==> config.mk <==
export PLATFORM = asap7
export DESIGN_NAME = fetch_stage
export DESIGN_NICKNAME = d
export VERILOG_FILES = /design/src/rtl/fetch_pkg.sv /design/src/rtl/pc_unit.sv /design/src/rtl/fetch_stage.sv
export SDC_FILE = /design/constraint.sdc
export NUM_CORES = 1
export LEC_CHECK = 0
export BUFFER_PORTS_ARGS = -buffer_cell BUFx2_ASAP7_75t_R
export CORE_UTILIZATION = 41
export CORNER = WC
export DETAILED_ROUTE_END_ITERATION = 12
export GPL_ROUTABILITY_DRIVEN = 0
export GPL_TIMING_DRIVEN = 1
export HOLD_SLACK_MARGIN = 10.0
export PLACE_DENSITY_LB_ADDON = 0.08
export REMOVE_ABC_BUFFERS = 1
export SLEW_MARGIN = 20
export SYNTH_ARGS = -nofsm -noshare
export SYNTH_HDL_FRONTEND = slang
export SYNTH_SLANG_ARGS = --single-unit
==> constraint.sdc <==
# times in ps, capacitances in fF
create_clock -name Clk -period 600 [get_ports Clk]
set_clock_uncertainty 10 [all_clocks]
set_input_delay 90 -clock Clk [delete_from_list [all_inputs] [get_ports Clk]]
set_output_delay 90 -clock Clk [all_outputs]
set_load 1 [all_outputs]
==> src/rtl/fetch_pkg.sv <==
// fetch_pkg: shared fetch-stage constants, next-PC select encoding and address helper
package fetch_pkg;
  localparam logic [31:0] RESET_PC_DEFAULT = 32'h0000_0000;
  localparam logic [31:0] NOP_WORD_DEFAULT = 32'h0000_0000;
  typedef enum logic [1:0] {
    SEL_SEQ    = 2'd0,
    SEL_HOLD   = 2'd1,
    SEL_BRANCH = 2'd2,
    SEL_JUMP   = 2'd3
  } pc_sel_e;
  function automatic logic [31:0] align_word(input logic [31:0] a);
    return {a[31:2], 2'b00};
  endfunction
endpackage

==> src/rtl/pc_unit.sv <==
// pc_unit: PC register with prioritised next-PC mux (branch > jump > stall > sequential)
module pc_unit
  import fetch_pkg::*;
#(
  parameter logic [31:0] RESET_PC = RESET_PC_DEFAULT
) (
  input  logic        clk,
  input  logic        rst_n,
  input  logic        stall,
  input  logic        branch_taken,
  input  logic [31:0] branch_target,
  input  logic        jump,
  input  logic [31:0] jump_target,
  output logic [31:0] pc,
  output logic [31:0] pc_plus4,
  output logic        redirect
);
  pc_sel_e     sel;
  logic [31:0] pc_next;
  always_comb begin
    sel = branch_taken ? SEL_BRANCH : jump ? SEL_JUMP : stall ? SEL_HOLD : SEL_SEQ;
    pc_next = sel == SEL_BRANCH ? align_word(branch_target) :
              sel == SEL_JUMP   ? align_word(jump_target)   :
              sel == SEL_HOLD   ? pc : pc_plus4;
  end
  assign pc_plus4 = pc + 32'd4;
  assign redirect = branch_taken | jump;
  always_ff @(posedge clk or negedge rst_n)
    if (!rst_n) pc <= RESET_PC;
    else        pc <= pc_next;
endmodule

==> src/rtl/fetch_stage.sv <==
// fetch_stage: PC sequencing plus IF/ID pipeline register with stall, flush and redirect.
// Optional FETCH_PERF_COUNTERS_EN adds FetchCount/StallCount outputs.
module fetch_stage
  import fetch_pkg::*;
#(
  parameter logic [31:0] RESET_PC = RESET_PC_DEFAULT,
  parameter logic [31:0] NOP_WORD = NOP_WORD_DEFAULT
) (
  input  logic        Clk,
  input  logic        Rst,
  input  logic        Stall,
  input  logic        Flush,
  input  logic        BranchTaken,
  input  logic [31:0] BranchTarget,
  input  logic        Jump,
  input  logic [31:0] JumpTarget,
  output logic [31:0] ImemAddress,
  input  logic [31:0] ImemInstruction,
  output logic [31:0] IfId_Instruction,
  output logic [31:0] IfId_PCPlus4,
`ifdef FETCH_PERF_COUNTERS_EN
  output logic [31:0] FetchCount,
  output logic [31:0] StallCount,
`endif
  output logic        IfId_Valid
);
  logic [31:0] pc_plus4;
  logic        redirect;
  logic        squash;
  logic        capture;
  pc_unit #(.RESET_PC(RESET_PC)) u_pc (
    .clk          (Clk),
    .rst_n        (Rst),
    .stall        (Stall),
    .branch_taken (BranchTaken),
    .branch_target(BranchTarget),
    .jump         (Jump),
    .jump_target  (JumpTarget),
    .pc           (ImemAddress),
    .pc_plus4     (pc_plus4),
    .redirect     (redirect)
  );
  // redirect and flush both bubble IF/ID; stall only holds when neither is present
  assign squash  = redirect | Flush;
  assign capture = !squash && !Stall;
  always_ff @(posedge Clk or negedge Rst)
    if (!Rst) begin
      IfId_Instruction <= NOP_WORD;
      IfId_PCPlus4     <= '0;
      IfId_Valid       <= 1'b0;
    end else if (squash) begin
      IfId_Instruction <= NOP_WORD;
      IfId_PCPlus4     <= '0;
      IfId_Valid       <= 1'b0;
    end else if (capture) begin
      IfId_Instruction <= ImemInstruction;
      IfId_PCPlus4     <= pc_plus4;
      IfId_Valid       <= 1'b1;
    end
`ifdef FETCH_PERF_COUNTERS_EN
  always_ff @(posedge Clk or negedge Rst)
    if (!Rst) begin
      FetchCount <= '0;
      StallCount <= '0;
    end else begin
      if (capture)         FetchCount <= FetchCount + 32'd1;
      if (!squash && Stall) StallCount <= StallCount + 32'd1;
    end
`endif
endmodule

[Yosys cells after proc, flatten, opt, wreduce, memory -nomap -nowiden]
Cells that the tools add are included.
Storage, ports and cells
  logic and storage cells: 27
  output and inout bits: 97
  register bits: 97
  input port bits: 102
Cells by class
  add/sub/neg operators: 1
  reductions and logical operators: 4
  muxes and demuxes: 12
  eq/ne operators: 4
  bitwise logic cells: 2
Operators by type and width (count)
  $mux 32: 7
  $add 32x3->32 const B: 1
  $eq 2x2->1 const B: 2
  $mux 2: 2
  $mux 1: 3
  $ne 3x1->1 const B: 1
  $eq 2x1->1 const B: 1
  $logic_not 1->1: 2
  $or 1x1->1: 2
  $reduce_bool 2->1: 1
  $logic_and 1x1->1: 1

[Longest topological paths before layout]
Gate-level depths: netlist of the first run.
  word-level depth: 7
  mapped depth: 9
  mapped depth without buffers: 5

[By module]
From an unflattened synthesis of the first run, not the netlist that was laid out.
Unflattened totals
  cell total of the unflattened synthesis: 695
  area, all modules: 89.915 µm²
Modules (own cells, without submodules)
  fetch_stage: cells an instance 347, area an instance 48.333 µm², times used 1, sequential area each 24.640 µm²
  pc_unit: cells an instance 348, area an instance 41.582 µm², times used 1, sequential area each 11.372 µm²

[Worst setup path after synthesis of the first run]
Ideal clock, no wire load.
  path kind: register -> register
  from: register u_pc.pc[5]
  to: register IfId_PCPlus4[22]
  clock period less this slack: 517.5 ps
  arrival: 474.3 ps
  data required time: 556.7 ps
  buffers on the path: 3
  setup slack: 82.5 ps
  library setup time: 33.3 ps
  cell stages (with the launch flop): 9
  path through: DFFASRHQNx1 > OR5x1 > BUFx6f > OR3x1 > BUFx6f > OR4x1 > NAND2x1 > AO32x1 > BUFx2
On the way
  word-level cells in the longest chain between the ends: 3
RTL lines
  from (decl): line pc_unit.sv:14  | output logic [31:0] pc,
  from (signal assigned): line pc_unit.sv:30  | else pc <= pc_next;
  $add 32x3->32: line pc_unit.sv:26  | assign pc_plus4 = pc + 32'd4;
  $mux 32: line fetch_stage.sv:55  | end else if (capture) begin
  $mux 32: line fetch_stage.sv:51  | end else if (squash) begin
  to (signal assigned): line fetch_stage.sv:57  | IfId_PCPlus4 <= pc_plus4;
  to (decl): line fetch_stage.sv:20  | output logic [31:0] IfId_PCPlus4,
No other way between the ends. The select of a mux whose other input is x is not followed.
A chain may end at the register's enable or synchronous reset.

[Worst setup path in the final report of the first run]
  from: register u_pc.pc[12]
  to: register u_pc.pc[26]
On the way
  word-level cells in the longest chain between the ends: 4
RTL lines
  $add 32x3->32: line pc_unit.sv:26
  $mux 32: line pc_unit.sv:24  | sel == SEL_HOLD ? pc : pc_plus4;
  $mux 32: line pc_unit.sv:23  | sel == SEL_JUMP ? align_word(jump_target) :
  $mux 32: line pc_unit.sv:22  | pc_next = sel == SEL_BRANCH ? align_word(branch_target) :
No other way between the ends. The select of a mux whose other input is x is not followed.

==> results of run 1 <==
==> synth_stat cells (all sizes together), types with 3 or more instances <==
| cell | number | area [sq um] |
|---|---|---|
| AOI22 | 25 | 3.65 |
| BUF | 69 | 5.28 |
| OR3 | 19 | 1.66 |
| AO32 | 29 | 3.38 |
| AND2 | 13 | 1.14 |
| INV | 114 | 4.99 |
| AO21 | 55 | 4.81 |
| OR2 | 11 | 0.962 |
| NAND2 | 60 | 5.25 |
| OAI21 | 4 | 0.467 |
| AOI21 | 4 | 0.467 |
| OR4 | 10 | 1.02 |
| XNOR2 | 3 | 0.510 |
| NOR2 | 3 | 0.262 |
| DFFASRHQN | 93 | 35.3 |
| AO22 | 39 | 5.13 |
| OR5 | 6 | 0.700 |
| OA211 | 20 | 2.33 |
| NOR3 | 3 | 0.481 |
==> registers in the layout, indices dropped and copies added, names as in the netlist <==
signal            flops
IfId_Instruction     32
IfId_PCPlus4         30
IfId_Valid            1
u_pc.pc              30
==> worst min-delay path by stage <==
stage / start / end / slack [ps] / depth (start not counted)
floorplan: Rst / IfId_Instruction[0] / 52 / 0
global placement: IfId_Valid / IfId_Valid / 75 / 1
detailed placement: IfId_Valid / IfId_Valid / 78 / 1
CTS: BranchTarget[6] / u_pc.pc[6] / 11 / 3
global route: JumpTarget[6] / u_pc.pc[6] / 10 / 3
finish: BranchTarget[11] / u_pc.pc[11] / 16 / 3
==> kinds of logic after synthesis <==
kind of cell | after synthesis
compound gates | 181
xor+xnor | 5
buf+inv | 183
flops | 93
other cells | 2
simple gates | 126
==> per-stage QoR <==
step	utilization (%)	area, sq um	setup WS [ps]
floorplan	-	77.8	-24.6
global placement	50.8	96.6	71.1
detailed placement	50.8	96.6	70.6
CTS	52.9	101	60.5
global route	53.1	101	43.7
finish	53.1	101	58.5
==> where the power goes <==
part	switching [W]	internal (W)	total, W
Combinational	0.0000423	0.0000403	0.0000834
Clock	0.0000464	0.0000371	0.0000836
Sequential	0.00000769	0.000103	0.000111
Total	0.0000964	0.000181	0.000278
==> per-layer routing <==
| layer | vias up | track usage, % | wire length (um) |
|---|---|---|---|
| M6 | 0 | 0 | 0 |
| M4 | 96 | 3.22 | 240 |
| M2 | 3559 | 22.0 | 718 |
| M3 | 466 | 19.6 | 942 |
| M7 | - | 0 | 0 |
| M1 | 2453 | - | - |
| M5 | 0 | 2.99 | 88 |
==> area by class of cell <==
type                    count  area, sq um
clock buffers              12         1.47
clock inverters             2        0.204
fillers                  1067         89.3
inverters                 114         4.99
multi-input cells         312         33.3
flip-flops and latches     93         35.3
well taps                 102         2.97
tie cells                  97         4.24
repair buffers            252         18.6
==> worst max-delay path, delay by kind of cell (launching register included) <==
kind / cells / cell delay, ps
AND/OR/NAND/NOR: 3 / 321
flip-flops: 1 / 102
AO/OA/AOI/OAI: 2 / 73
==> results summary, run 1 <==
The run finished with clean final reports. The overall routed net length is between 1500 and 2000 um. Synthesis produced 590 cells. The cell count after placement is 934. The total via count after detailed routing came out at roughly 6600. The most repeated library cell on the critical path is OR5x1_ASAP7_75t_R.

The max-slew violation count is 0. The pin slew with the least headroom to its limit came out at about 220 ps. The final sum of negative setup slack came out at 0 ps.

The post-synthesis instance area is between 70 and 80 sq um. The root buffer cell is BUFx4_ASAP7_75t_R. The worst path arrival time came out at slightly below 600 ps.

The post-route non-filler standard cell count came out at just under 1000. The half-perimeter wire length of the detailed placement result is 1460 um. After clock tree synthesis, the clock-pin slew on the worst setup and hold paths is slightly above 40 ps. The critical path capture point is u_pc.pc[26]. In this run the critical register-to-register path is captured at u_pc.pc[26]. In the finished design, the share of the clock period the worst path needs comes to between 90 and 100%.

The number of port buffers is 190. The average via count per standard cell came out at approximately 6.7. By startpoint and endpoint, the worst setup path is classified as reg -> reg. The count of TritonRoute iterations in the first routing pass came out at 4. Headroom to the max-slew limit came out at roughly a third. The startpoint identified for the worst register-to-register timing path is u_pc.pc[12].

The detailed router finished its first iteration with roughly 160 violations. The remaining routing DRC violations came out at 0. The number of different library cells in the post-synthesis netlist is 30. The fraction of final layout cells sized beyond drive strength 1 is 36.1%.

The number of global-route vias before repair came out at approximately 6400. The static leakage power came out at ~950 nW. The total number of yosys warnings came out at 1. The die area is ~250 sq um. The register-to-register path setup slack came out at between 50 and 60 ps.

From bottom edge to top edge, the die measures ~16 um. The maximum clock path buffer count is 2. The post-synthesis register bit count came out at just over 90. The number of cell rows is between 50 and 60. The remaining global-route overflow came out at 0. The peak per-stage delay on the critical path came out at between 100 and 150 ps. The element type at the critical path end is a flop. The final-report hold violation count was 0. The later-pin clock latency in the skew report came out at 95 ps.

The kind of path behind the tightest hold check is in -> reg. The number of nets still failing antenna checks after routing came out at 0. The number of instances resized during post-cts repair came out at 0. The maximum ir drop on the vdd rail is around 940 uV. The share of the yosys chip area belonging to registers is between 40% and 50%. The number of buffers inserted to repair setup after CTS came out at 0. The maximum fanout along the worst path came out at 19. The mean instance size in the synthesized netlist is approximately 0.13 sq um. The combined global-route utilization of all metal layers came out at approximately a tenth. The required time at the endpoint of the critical path is 653 ps. Walking the worst path, the cells encountered are OR5x1 -> OR3x1 -> OR5x1 -> AO32x1 -> AOI21x1. The total power consumption of the routed design came out at 0.000278 W. The core area is approximately 190 sq um. For this design, the slowest cell found on the critical path is OR3x1_ASAP7_75t_R. For this configuration, the core starts out at a cell density of approximately two fifths. The ratio of total power to cell area is around 2800 nW/um^2.

From synthesis to final layout, the design area changed by 28.1%. The commonest register cell after synthesis is DFFASRHQNx1_ASAP7_75t_R. The sink count of the clock tree came out at 93.

Of the total synthesized cell area, the portion taken by XOR and XNOR cells is between 1 and 1.5%. The post-synthesis async set-or-reset flop share came out at 100%. The synthesized netlist devotes 26.5% of its cell area to compound gates. The largest net degree at the start of global routing is between 40 and 50.

Setup violations remaining at the end of the flow were counted as 0. The boundary pin count is 199. The maximum level of the CTS H-tree came out at 3. The hold buffer count at cts is 33. The layout net count is about 980. The time the worst path needs with I/O delays and setup came out at about 540 ps. The number of buffers inserted during clock tree synthesis is 9.

The worst-case reg-to-reg path depth came out at 5. The synthesized netlist devotes between 10% and 20% of its cell area to simple gates. After synthesis, the largest family of logic cells by area is compound AO/OA/AOI/OAI gates. For this run, the top clock speed supported by timing is between 1500 and 2000 MHz. The worst hold slack came out at ~16 ps. TritonCTS built the clock tree.

The global-route wire length before repair came out at roughly 3100 um. The top cell types in the final layout, fill and taps aside, are 244 x BUFx2_ASAP7_75t_R, 114 x INVx1_ASAP7_75t_R, 93 x DFFASRHQNx1_ASAP7_75t_R, 93 x TIEHIx1_ASAP7_75t_R, 60 x NAND2x1_ASAP7_75t_R. Setup repair after global routing left no endpoint under its margin. The floorplan step set the die width to between 15 and 20 um. The adder-cell share of the synthesized area is 0%. After detailed routing, the average wire length per cell comes to approximately 2.0 um. The critical path starts at u_pc.pc[12]. Leaving out fill and tap cells, the most frequent cell in the layout is BUFx2_ASAP7_75t_R. The worst setup path is launched from a flop.

The antenna diode count is 0. Across the run, the number of max-cap violations was 0.
(Power assumes the default switching activity.)
==> run 2: changes to the inputs <==
--- a/config.mk
+++ b/config.mk
@@ -5,10 +5,12 @@
 export SDC_FILE = /design/constraint.sdc
 export NUM_CORES = 1
 export LEC_CHECK = 0
-export BUFFER_PORTS_ARGS = -buffer_cell BUFx2_ASAP7_75t_R
-export CORE_UTILIZATION = 41
+export CELL_PAD_IN_SITES_DETAIL_PLACEMENT = 0
+export CELL_PAD_IN_SITES_GLOBAL_PLACEMENT = 2
+export CORE_UTILIZATION = 40
 export CORNER = WC
 export DETAILED_ROUTE_END_ITERATION = 12
+export DONT_BUFFER_PORTS = 1
 export GPL_ROUTABILITY_DRIVEN = 0
 export GPL_TIMING_DRIVEN = 1
 export HOLD_SLACK_MARGIN = 10.0
==> run 2 against run 1 <==
  * Clock power rose by 0.8%
  * Sequential power barely moved
  * Clock-buffer cell count fell by 1
  * Total power fell by 5.5%
  * Register-to-register slack got worse by 12 ps
  * Worst hold slack got worse by 0.27 ps
  * Via count fell by 8.0%
  * Non-clock buffer count fell by 135
  * Final area fell by 9.4%
  * First-iteration DRC count rose by 4.9%
  * Flip-flop and latch count did not move
  * Largest power group unchanged
==> results summary, run 2 (synthesis gave the netlist of run 1 again) <==
Result of the run: completed (unchanged). The layout net count came out at 846 (was 981). The fmax is 1810 MHz (was 1850 MHz).

The slowest library cell on the worst path is DFFASRHQNx1_ASAP7_75t_R (was OR3x1_ASAP7_75t_R). The logic depth of the worst path, buffers included is 6 (was 5). The worst hold slack was 15.9 ps (was 16.1 ps). The final cycle utilization of the critical path came out at 92.3% (was 90.2%).

The time the worst path needs with I/O delays and setup is 554 ps (was 541 ps). The endpoint of the worst register-to-register path was u_pc.pc[26] (unchanged). The most utilized layer in the global route result is M2 (unchanged). The fraction of final layout cells sized beyond drive strength 1 is 24.6% (was 36.1%).

The overall routed net length came to 2040 um (was 1990 um). The fraction of M3 tracks used by global routing came to 17.6% (was 19.6%). The element type at the critical path end is a flop (unchanged). The flip-flop count of the largest register, all copies and words added is 32 (unchanged).

The total power consumption of the routed design is 0.000263 W (was 0.000278 W). The later-pin clock latency in the skew report came out at 95 ps (about the same). The number of port buffers was 0 (was 190). The utilization after layout is 47.5% (was 53.1%). The CTS tree was built (unchanged). The register ranked first by flip-flop count is IfId_Instruction (unchanged). The cell count after placement is 737 (was 934). The average via count per standard cell came out at 7.12 (was 6.68).

The maximum clock path buffer count came out at 2 (unchanged). The post-route non-filler standard cell count came out at 850 (was 984). The number of DRC markers after the initial detailed-route iteration is 170 (was 162). Setup repair after global routing missed its margin: no (unchanged). The setup violation total in the final timing report is 0 (unchanged). The number of fillers in the final layout was 1059 (was 1067). The required time at the endpoint of the critical path was 654 ps (was 653 ps). The number of nets still failing antenna checks after routing came out at 0 (unchanged). The number of buffers inserted during clock tree synthesis is 9 (unchanged). The boundary pin count is 199 (unchanged). The core area came out at 193 sq um (was 190 sq um). The worst path buffer plus inverter count came out at 1 (was 0).

Commonest cells after routing, fill and taps aside: 114 x INVx1_ASAP7_75t_R, 108 x BUFx2_ASAP7_75t_R, 93 x DFFASRHQNx1_ASAP7_75t_R, 93 x TIEHIx1_ASAP7_75t_R, 60 x NAND2x1_ASAP7_75t_R (was 244 x BUFx2_ASAP7_75t_R, 114 x INVx1_ASAP7_75t_R, 93 x DFFASRHQNx1_ASAP7_75t_R, 93 x TIEHIx1_ASAP7_75t_R, 60 x NAND2x1_ASAP7_75t_R). The clock-pin slew of the registers on the worst-case setup and hold paths came out at 45 ps (was 40 ps). The sink count of the clock tree is 93 (unchanged). The post-placement worst setup slack came out at 61.7 ps (was 70.6 ps). The maximum ir drop on the vdd rail came out at 1040 uV (was 938 uV).

The die height is 16.0 um (was 15.9 um). The max-cap violation count is 0 (unchanged). The worst path arrival time came to 608 ps (was 595 ps). The launching element of the worst setup path is u_pc.pc[5] (was u_pc.pc[12]). The number of cell rows is 51 (unchanged).

The relative area change from synthesis to final layout is 16.0% (was 28.1%). The most frequent standard cell in the layout excluding fill and tap cells is INVx1_ASAP7_75t_R (was BUFx2_ASAP7_75t_R). The width of the die is 16.0 um (was 15.9 um).

The most repeated library cell on the critical path is OR5x1_ASAP7_75t_R (unchanged). Cell breakdown of the critical path: OR5x1 -> OR3x1 -> BUFx3 -> OR5x1 -> AO32x1 -> AOI21x1 (was OR5x1 -> OR3x1 -> OR5x1 -> AO32x1 -> AOI21x1). The antenna diode count came out at 0 (unchanged).

The max-slew violation count came to 0 (unchanged). The top cell family by delay on the critical path was simple AND/OR/NAND/NOR gates (unchanged). The launching point of the worst reg2reg path was u_pc.pc[5] (was u_pc.pc[12]). The M2 global-route usage is 21.4% (was 22.0%). The critical path capture point is u_pc.pc[26] (unchanged). The worst max-slew margin expressed relative to the limit came out at 29.7% (was 32.3%). The ratio of total power to cell area is 2870 nW/um^2 (was 2750 nW/um^2). The average routed wire per standard cell is 2.40 um (was 2.02 um). The total via count after detailed routing was 6050 (was 6574). Regs by FF count: IfId_Instruction (32), IfId_PCPlus4 (30), u_pc.pc (30) (unchanged). The static leakage power is 792 nW (was 946 nW). The category of the critical setup timing path is reg -> reg (unchanged).

The worst-case reg-to-reg path depth came out at 6 (was 5). The final setup slack of the worst path is 46.2 ps (was 58.5 ps). The combined global-route utilization of all metal layers came to 9.45% (was 9.75%).

The pin slew with the least headroom to its limit came out at 225 ps (was 216 ps). The maximum fanout along the worst path came out at 20 (was 19). The kind of launch point of the worst setup path is a flop (unchanged). The count of TritonRoute iterations in the first routing pass is 4 (unchanged). The final-report hold violation count is 0 (unchanged). The peak per-stage delay on the critical path came out at 126 ps (was 119 ps). The largest net degree at the start of global routing came out at 94 (was 49). The kind of path behind the tightest hold check is in -> reg (unchanged).

The half-perimeter wire length of the detailed placement result was 1380 um (was 1460 um). The remaining global-route overflow came out at 0 (unchanged). The remaining routing DRC violations is 0 (unchanged).

The die area is 257 sq um (was 252 sq um). The global-route wire length before repair came out at 3080 um (was 3130 um). The register-to-register path setup slack came out at 46 ps (was 59 ps). The effective utilization at floorplan is 41.0% (was 41.4%).

The number of global-route vias before repair is 5616 (was 6363). The root buffer cell was BUFx4_ASAP7_75t_R (unchanged). The maximum level of the CTS H-tree came to 3 (unchanged). The M4 track utilization from global routing came out at 4.42% (was 3.22%).
==> run 2: cell types whose count changed in the layout (fill, tap and decap cells not counted), moves of 2 or more <==
cell	previous run	this run
INVx5_ASAP7_75t_R	2	0
BUFx6f_ASAP7_75t_R	1	5
BUFx2_ASAP7_75t_R	244	108
BUFx3_ASAP7_75t_R	4	2
INVx4_ASAP7_75t_R	0	2
==> run 2: area by class of cell <==
cell class	count	area, sq um	area share [%]
Clock inverter	4	0.365	0.398
Tie cell	97	4.24	4.64
Tap cell	102	2.97	3.25
Timing Repair Buffer	117	9.07	9.91
Clock buffer	11	1.33	1.45
Inverter	114	4.99	5.45
Sequential cell	93	35.3	38.5
Multi-Input combinational cell	312	33.3	36.4
==> run 2: how the worst min path moves through the flow <==
stage | start | endpoint | slack, ps | cells after the start
after floorplan | Rst | IfId_Instruction[0] | 52 | 0
after global placement | Rst | IfId_Instruction[20] | 54 | 0
after detailed placement | Rst | IfId_Instruction[20] | 55 | 0
after CTS | BranchTarget[18] | u_pc.pc[18] | 10 | 3
after global routing | BranchTaken | u_pc.pc[2] | 10 | 2
final | BranchTarget[19] | u_pc.pc[19] | 16 | 3
==> run 2: through the flow <==
step | cell area, sq um | setup TNS [ps]
6_report | 91.5 | 0
5_1_grt | 91.5 | 0
4_1_cts | 91.3 | 0
3_5_place_dp | 82.6 | 0
3_3_place_gp | 82.0 | 0
2_1_floorplan | 77.8 | -1425
==> run 2: layer usage <==
metal  part of all wire (%)  wire length, um
M4                       12              255
M7                        0                0
M3                       45              922
M5                      4.8               99
M2                       37              764
M6                        0                0
==> run 2: what timing repair did <==
| action | CTS | global route |
|---|---|---|
| hold buffers | 95 | 3 |
| hold endpoints to repair | 148 | 3 |
| setup buffers | 0 | 0 |
==> run 2: tightest hold or removal path: cells and delay by family <==
family	cells	cell delay, ps
compound gates	2	50
buf+inv	1	6
==> run 2: where the power goes <==
part	leakage [nW]	internal, W	switching, W	total [W]
logic	575	0.0000299	0.0000360	0.0000665
registers	188	0.000103	0.00000865	0.000112
clock network	29.3	0.0000351	0.0000492	0.0000843
==> run 3: changes to the inputs <==
--- a/config.mk
+++ b/config.mk
@@ -7,7 +7,8 @@
 export LEC_CHECK = 0
 export CELL_PAD_IN_SITES_DETAIL_PLACEMENT = 0
 export CELL_PAD_IN_SITES_GLOBAL_PLACEMENT = 2
-export CORE_UTILIZATION = 40
+export CORE_MARGIN = 3
+export CORE_UTILIZATION = 36
 export CORNER = WC
 export DETAILED_ROUTE_END_ITERATION = 12
 export DONT_BUFFER_PORTS = 1
==> constraint.sdc (replaced) <==
# times in ps, capacitances in fF
create_clock -name Clk -period 507 [get_ports Clk]
set_clock_uncertainty 10 [all_clocks]
set_input_delay 76.05 -clock Clk [delete_from_list [all_inputs] [get_ports Clk]]
set_output_delay 76.05 -clock Clk [all_outputs]
set_load 1 [all_outputs]
==> run 3 against run 2 <==
  * Routed wire length grew 22%
  * Maximum frequency is 12% higher
  * Utilization is 3.0 points lower
  * Register-to-register slack got worse by 35 ps
  * Total power grew 21%
==> results summary, run 3 (synthesis gave the netlist of run 1 again) <==
The maximum fanout along the worst path is 21 (was 20). The maximum clock path buffer count is 2 (unchanged). The pin slew with the least headroom to its limit came out at 231 ps (was 225 ps). The die height came out at 20.8 um (was 16.0 um).

The combined global-route utilization of all metal layers came out at 6.60% (was 9.45%). The number of nets still failing antenna checks after routing came out at 0 (unchanged). The post-route non-filler standard cell count is 890 (was 850). The switching share of power is 36.2% (was 35.7%). The final-report hold violation count came to 0 (unchanged). The remaining global-route overflow came out at 0 (unchanged). The net switching power figure came out at 0.000115 W (was 0.0000939 W).

The remaining routing DRC violations was 0 (unchanged). The number of cell rows is 53 (was 51). The largest net degree at the start of global routing came to 94 (unchanged).

Commonest cells after routing, fill and taps aside: 148 x BUFx2_ASAP7_75t_R, 114 x INVx1_ASAP7_75t_R, 93 x DFFASRHQNx1_ASAP7_75t_R, 93 x TIEHIx1_ASAP7_75t_R, 60 x NAND2x1_ASAP7_75t_R (was 114 x INVx1_ASAP7_75t_R, 108 x BUFx2_ASAP7_75t_R, 93 x DFFASRHQNx1_ASAP7_75t_R, 93 x TIEHIx1_ASAP7_75t_R, 60 x NAND2x1_ASAP7_75t_R). The number of buffers inserted during clock tree synthesis came out at 9 (unchanged). The number of global-route vias before repair is 5598 (was 5616).

The max-slew violation count is 0 (unchanged). The global-route wire length before repair came to 3510 um (was 3080 um). The number of DRC markers after the initial detailed-route iteration is 121 (was 170).

The flip-flop and latch area is 35.3 sq um (unchanged). Result of the run: completed (unchanged). The number of port buffers came out at 0 (unchanged). The relative contribution of sequential cells to total power came out at 40.4% (was 42.6%). Regs by FF count: IfId_Instruction (32), IfId_PCPlus4 (30), u_pc.pc (30) (unchanged). The clock group share of total power came out at 31.5% (was 32.1%). The effective utilization at floorplan is 37.4% (was 41.0%). The final cycle utilization of the critical path came out at 97.8% (was 92.3%).

The most frequent standard cell in the layout excluding fill and tap cells is BUFx2_ASAP7_75t_R (was INVx1_ASAP7_75t_R). The half-perimeter wire length of the detailed placement result is 1830 um (was 1380 um). The share of total power in combinational logic came out at 28.1% (was 25.3%). The element type at the critical path end is a flop (unchanged). The flip-flop count of the largest register, all copies and words added came out at 32 (unchanged). The final standard cell area without fillers is 94.0 sq um (was 91.5 sq um).

The maximum ir drop on the vdd rail is 1080 uV (was 1040 uV). The clock-pin slew of the registers on the worst-case setup and hold paths is 48 ps (was 45 ps). The width of the die came to 20.8 um (was 16.0 um). The overall routed net length came to 2500 um (was 2040 um). The CTS tree is built (unchanged).

The die area came out at 433 sq um (was 257 sq um). The number of fillers in the final layout came out at 1121 (was 1059). The fraction of final layout cells sized beyond drive strength 1 came to 28.1% (was 24.6%). The average via count per standard cell was 6.96 (was 7.12). The root buffer cell is BUFx4_ASAP7_75t_R (unchanged). The total cell area at the placement stage is 83.6 sq um (was 82.6 sq um). The max-cap violation count was 0 (unchanged). The relative area change from synthesis to final layout came out at 19.1% (was 16.0%). The cell count after placement is 758 (was 737). The required time at the endpoint of the critical path is 563 ps (was 654 ps). The setup violation total in the final timing report came out at 0 (unchanged). The count of TritonRoute iterations in the first routing pass was 3 (was 4). The register ranked first by flip-flop count was IfId_Instruction (unchanged). The static leakage power came out at 820 nW (was 792 nW). The antenna diode count is 0 (unchanged). The total via count after detailed routing is 6197 (was 6050). The time the worst path needs with I/O delays and setup is 496 ps (was 554 ps). The layout net count came to 882 (was 846). The total area of multi-input combinational cells came to 33.3 sq um (unchanged). The sink count of the clock tree came out at 93 (unchanged).

Setup repair after global routing missed its margin: no (unchanged). The later-pin clock latency in the skew report came out at 98 ps (was 95 ps). The kind of launch point of the worst setup path was a flop (unchanged). The category of the critical setup timing path is reg -> reg (unchanged). The worst path arrival time is 552 ps (was 608 ps).

The maximum level of the CTS H-tree is 3 (unchanged). The boundary pin count is 199 (unchanged). The core area was 211 sq um (was 193 sq um). The average routed wire per standard cell is 2.80 um (was 2.40 um). The worst max-slew margin expressed relative to the limit came out at 27.7% (was 29.7%). The kind of path behind the tightest hold check is in -> reg (unchanged).

The internal power came to 0.000202 W (was 0.000168 W). The fmax came out at 2020 MHz (was 1810 MHz). The ratio of total power to cell area came to 3380 nW/um^2 (was 2870 nW/um^2).
-- run 3: cell type report --
type,instances,area share (%)
multi-input cells,312,35.4
inverters,114,5.31
tie cells,97,4.52
repair buffers,153,12.2
clock buffers,11,1.38
well taps,106,3.29
flip-flops and latches,93,37.5
clock inverters,4,0.403
-- run 3: worst max-delay path, stage by stage (launching register included) --
cell and delay, ps:
DFFASRHQNx1_ASAP7_75t_R 104, OR5x1_ASAP7_75t_R 87, OR3x1_ASAP7_75t_R 53, BUFx6f_ASAP7_75t_R 42, OR3x1_ASAP7_75t_R 69, AO21x1_ASAP7_75t_R 44
AOI22x1_ASAP7_75t_R 22, BUFx2_ASAP7_75t_R 29
-- run 3: layer usage --
layer | track usage [%] | wire length [um] | vias up
M1 | - | - | 2257
M5 | 3.27 | 179 | 2
M3 | 11.4 | 1040 | 414
M2 | 13.2 | 898 | 3418
M4 | 4.85 | 380 | 106
M7 | 0 | 0 | -
M6 | 0 | 0 | 0
-- run 3: timing repair --
action	in CTS	in global routing
setup endpoints to repair	0	1
hold buffers	108	8
hold endpoints to repair	153	11
setup buffers	0	1
-- run 3: through the flow --
stage                     utilization (%)  total power, W  hold slack, ps  worst slack (ps)  setup TNS (ps)
after floorplan                         -        0.000190            37.8              -104           -6843
after global placement               39.7        0.000207            42.3              20.3               0
after detailed placement             39.7        0.000207            42.6              18.0               0
after CTS                            44.2        0.000321            10.2              9.75               0
after global routing                 44.5        0.000332            10.1              2.52               0
final                                44.5        0.000317            14.1              11.3               0
-- run 3: power groups by stage --
stage          Combinational, W  Sequential (W)  Clock (W)
4_1_cts               0.0000897        0.000128   0.000103
6_report              0.0000891        0.000128   0.000100
5_1_grt               0.0000951        0.000129   0.000108
3_5_place_dp          0.0000754        0.000132          0
2_1_floorplan         0.0000523        0.000137          0
3_3_place_gp          0.0000749        0.000132          0
-- run 3: final timing paths --
kind / startpoint / to / slack (ps) / cells past startpoint
worst max register to register: u_pc.pc[11] / u_pc.pc[16] / 11 / 7
worst min register to register: u_pc.pc[14] / u_pc.pc[14] / 82 / 1
worst min-delay path: BranchTarget[31] / u_pc.pc[31] / 14 / 4
worst max-delay path: u_pc.pc[11] / u_pc.pc[16] / 11 / 7
min in group asynchronous: Rst / IfId_PCPlus4[5] / 28 / 3
max in group asynchronous: Rst / IfId_PCPlus4[29] / 372 / 3
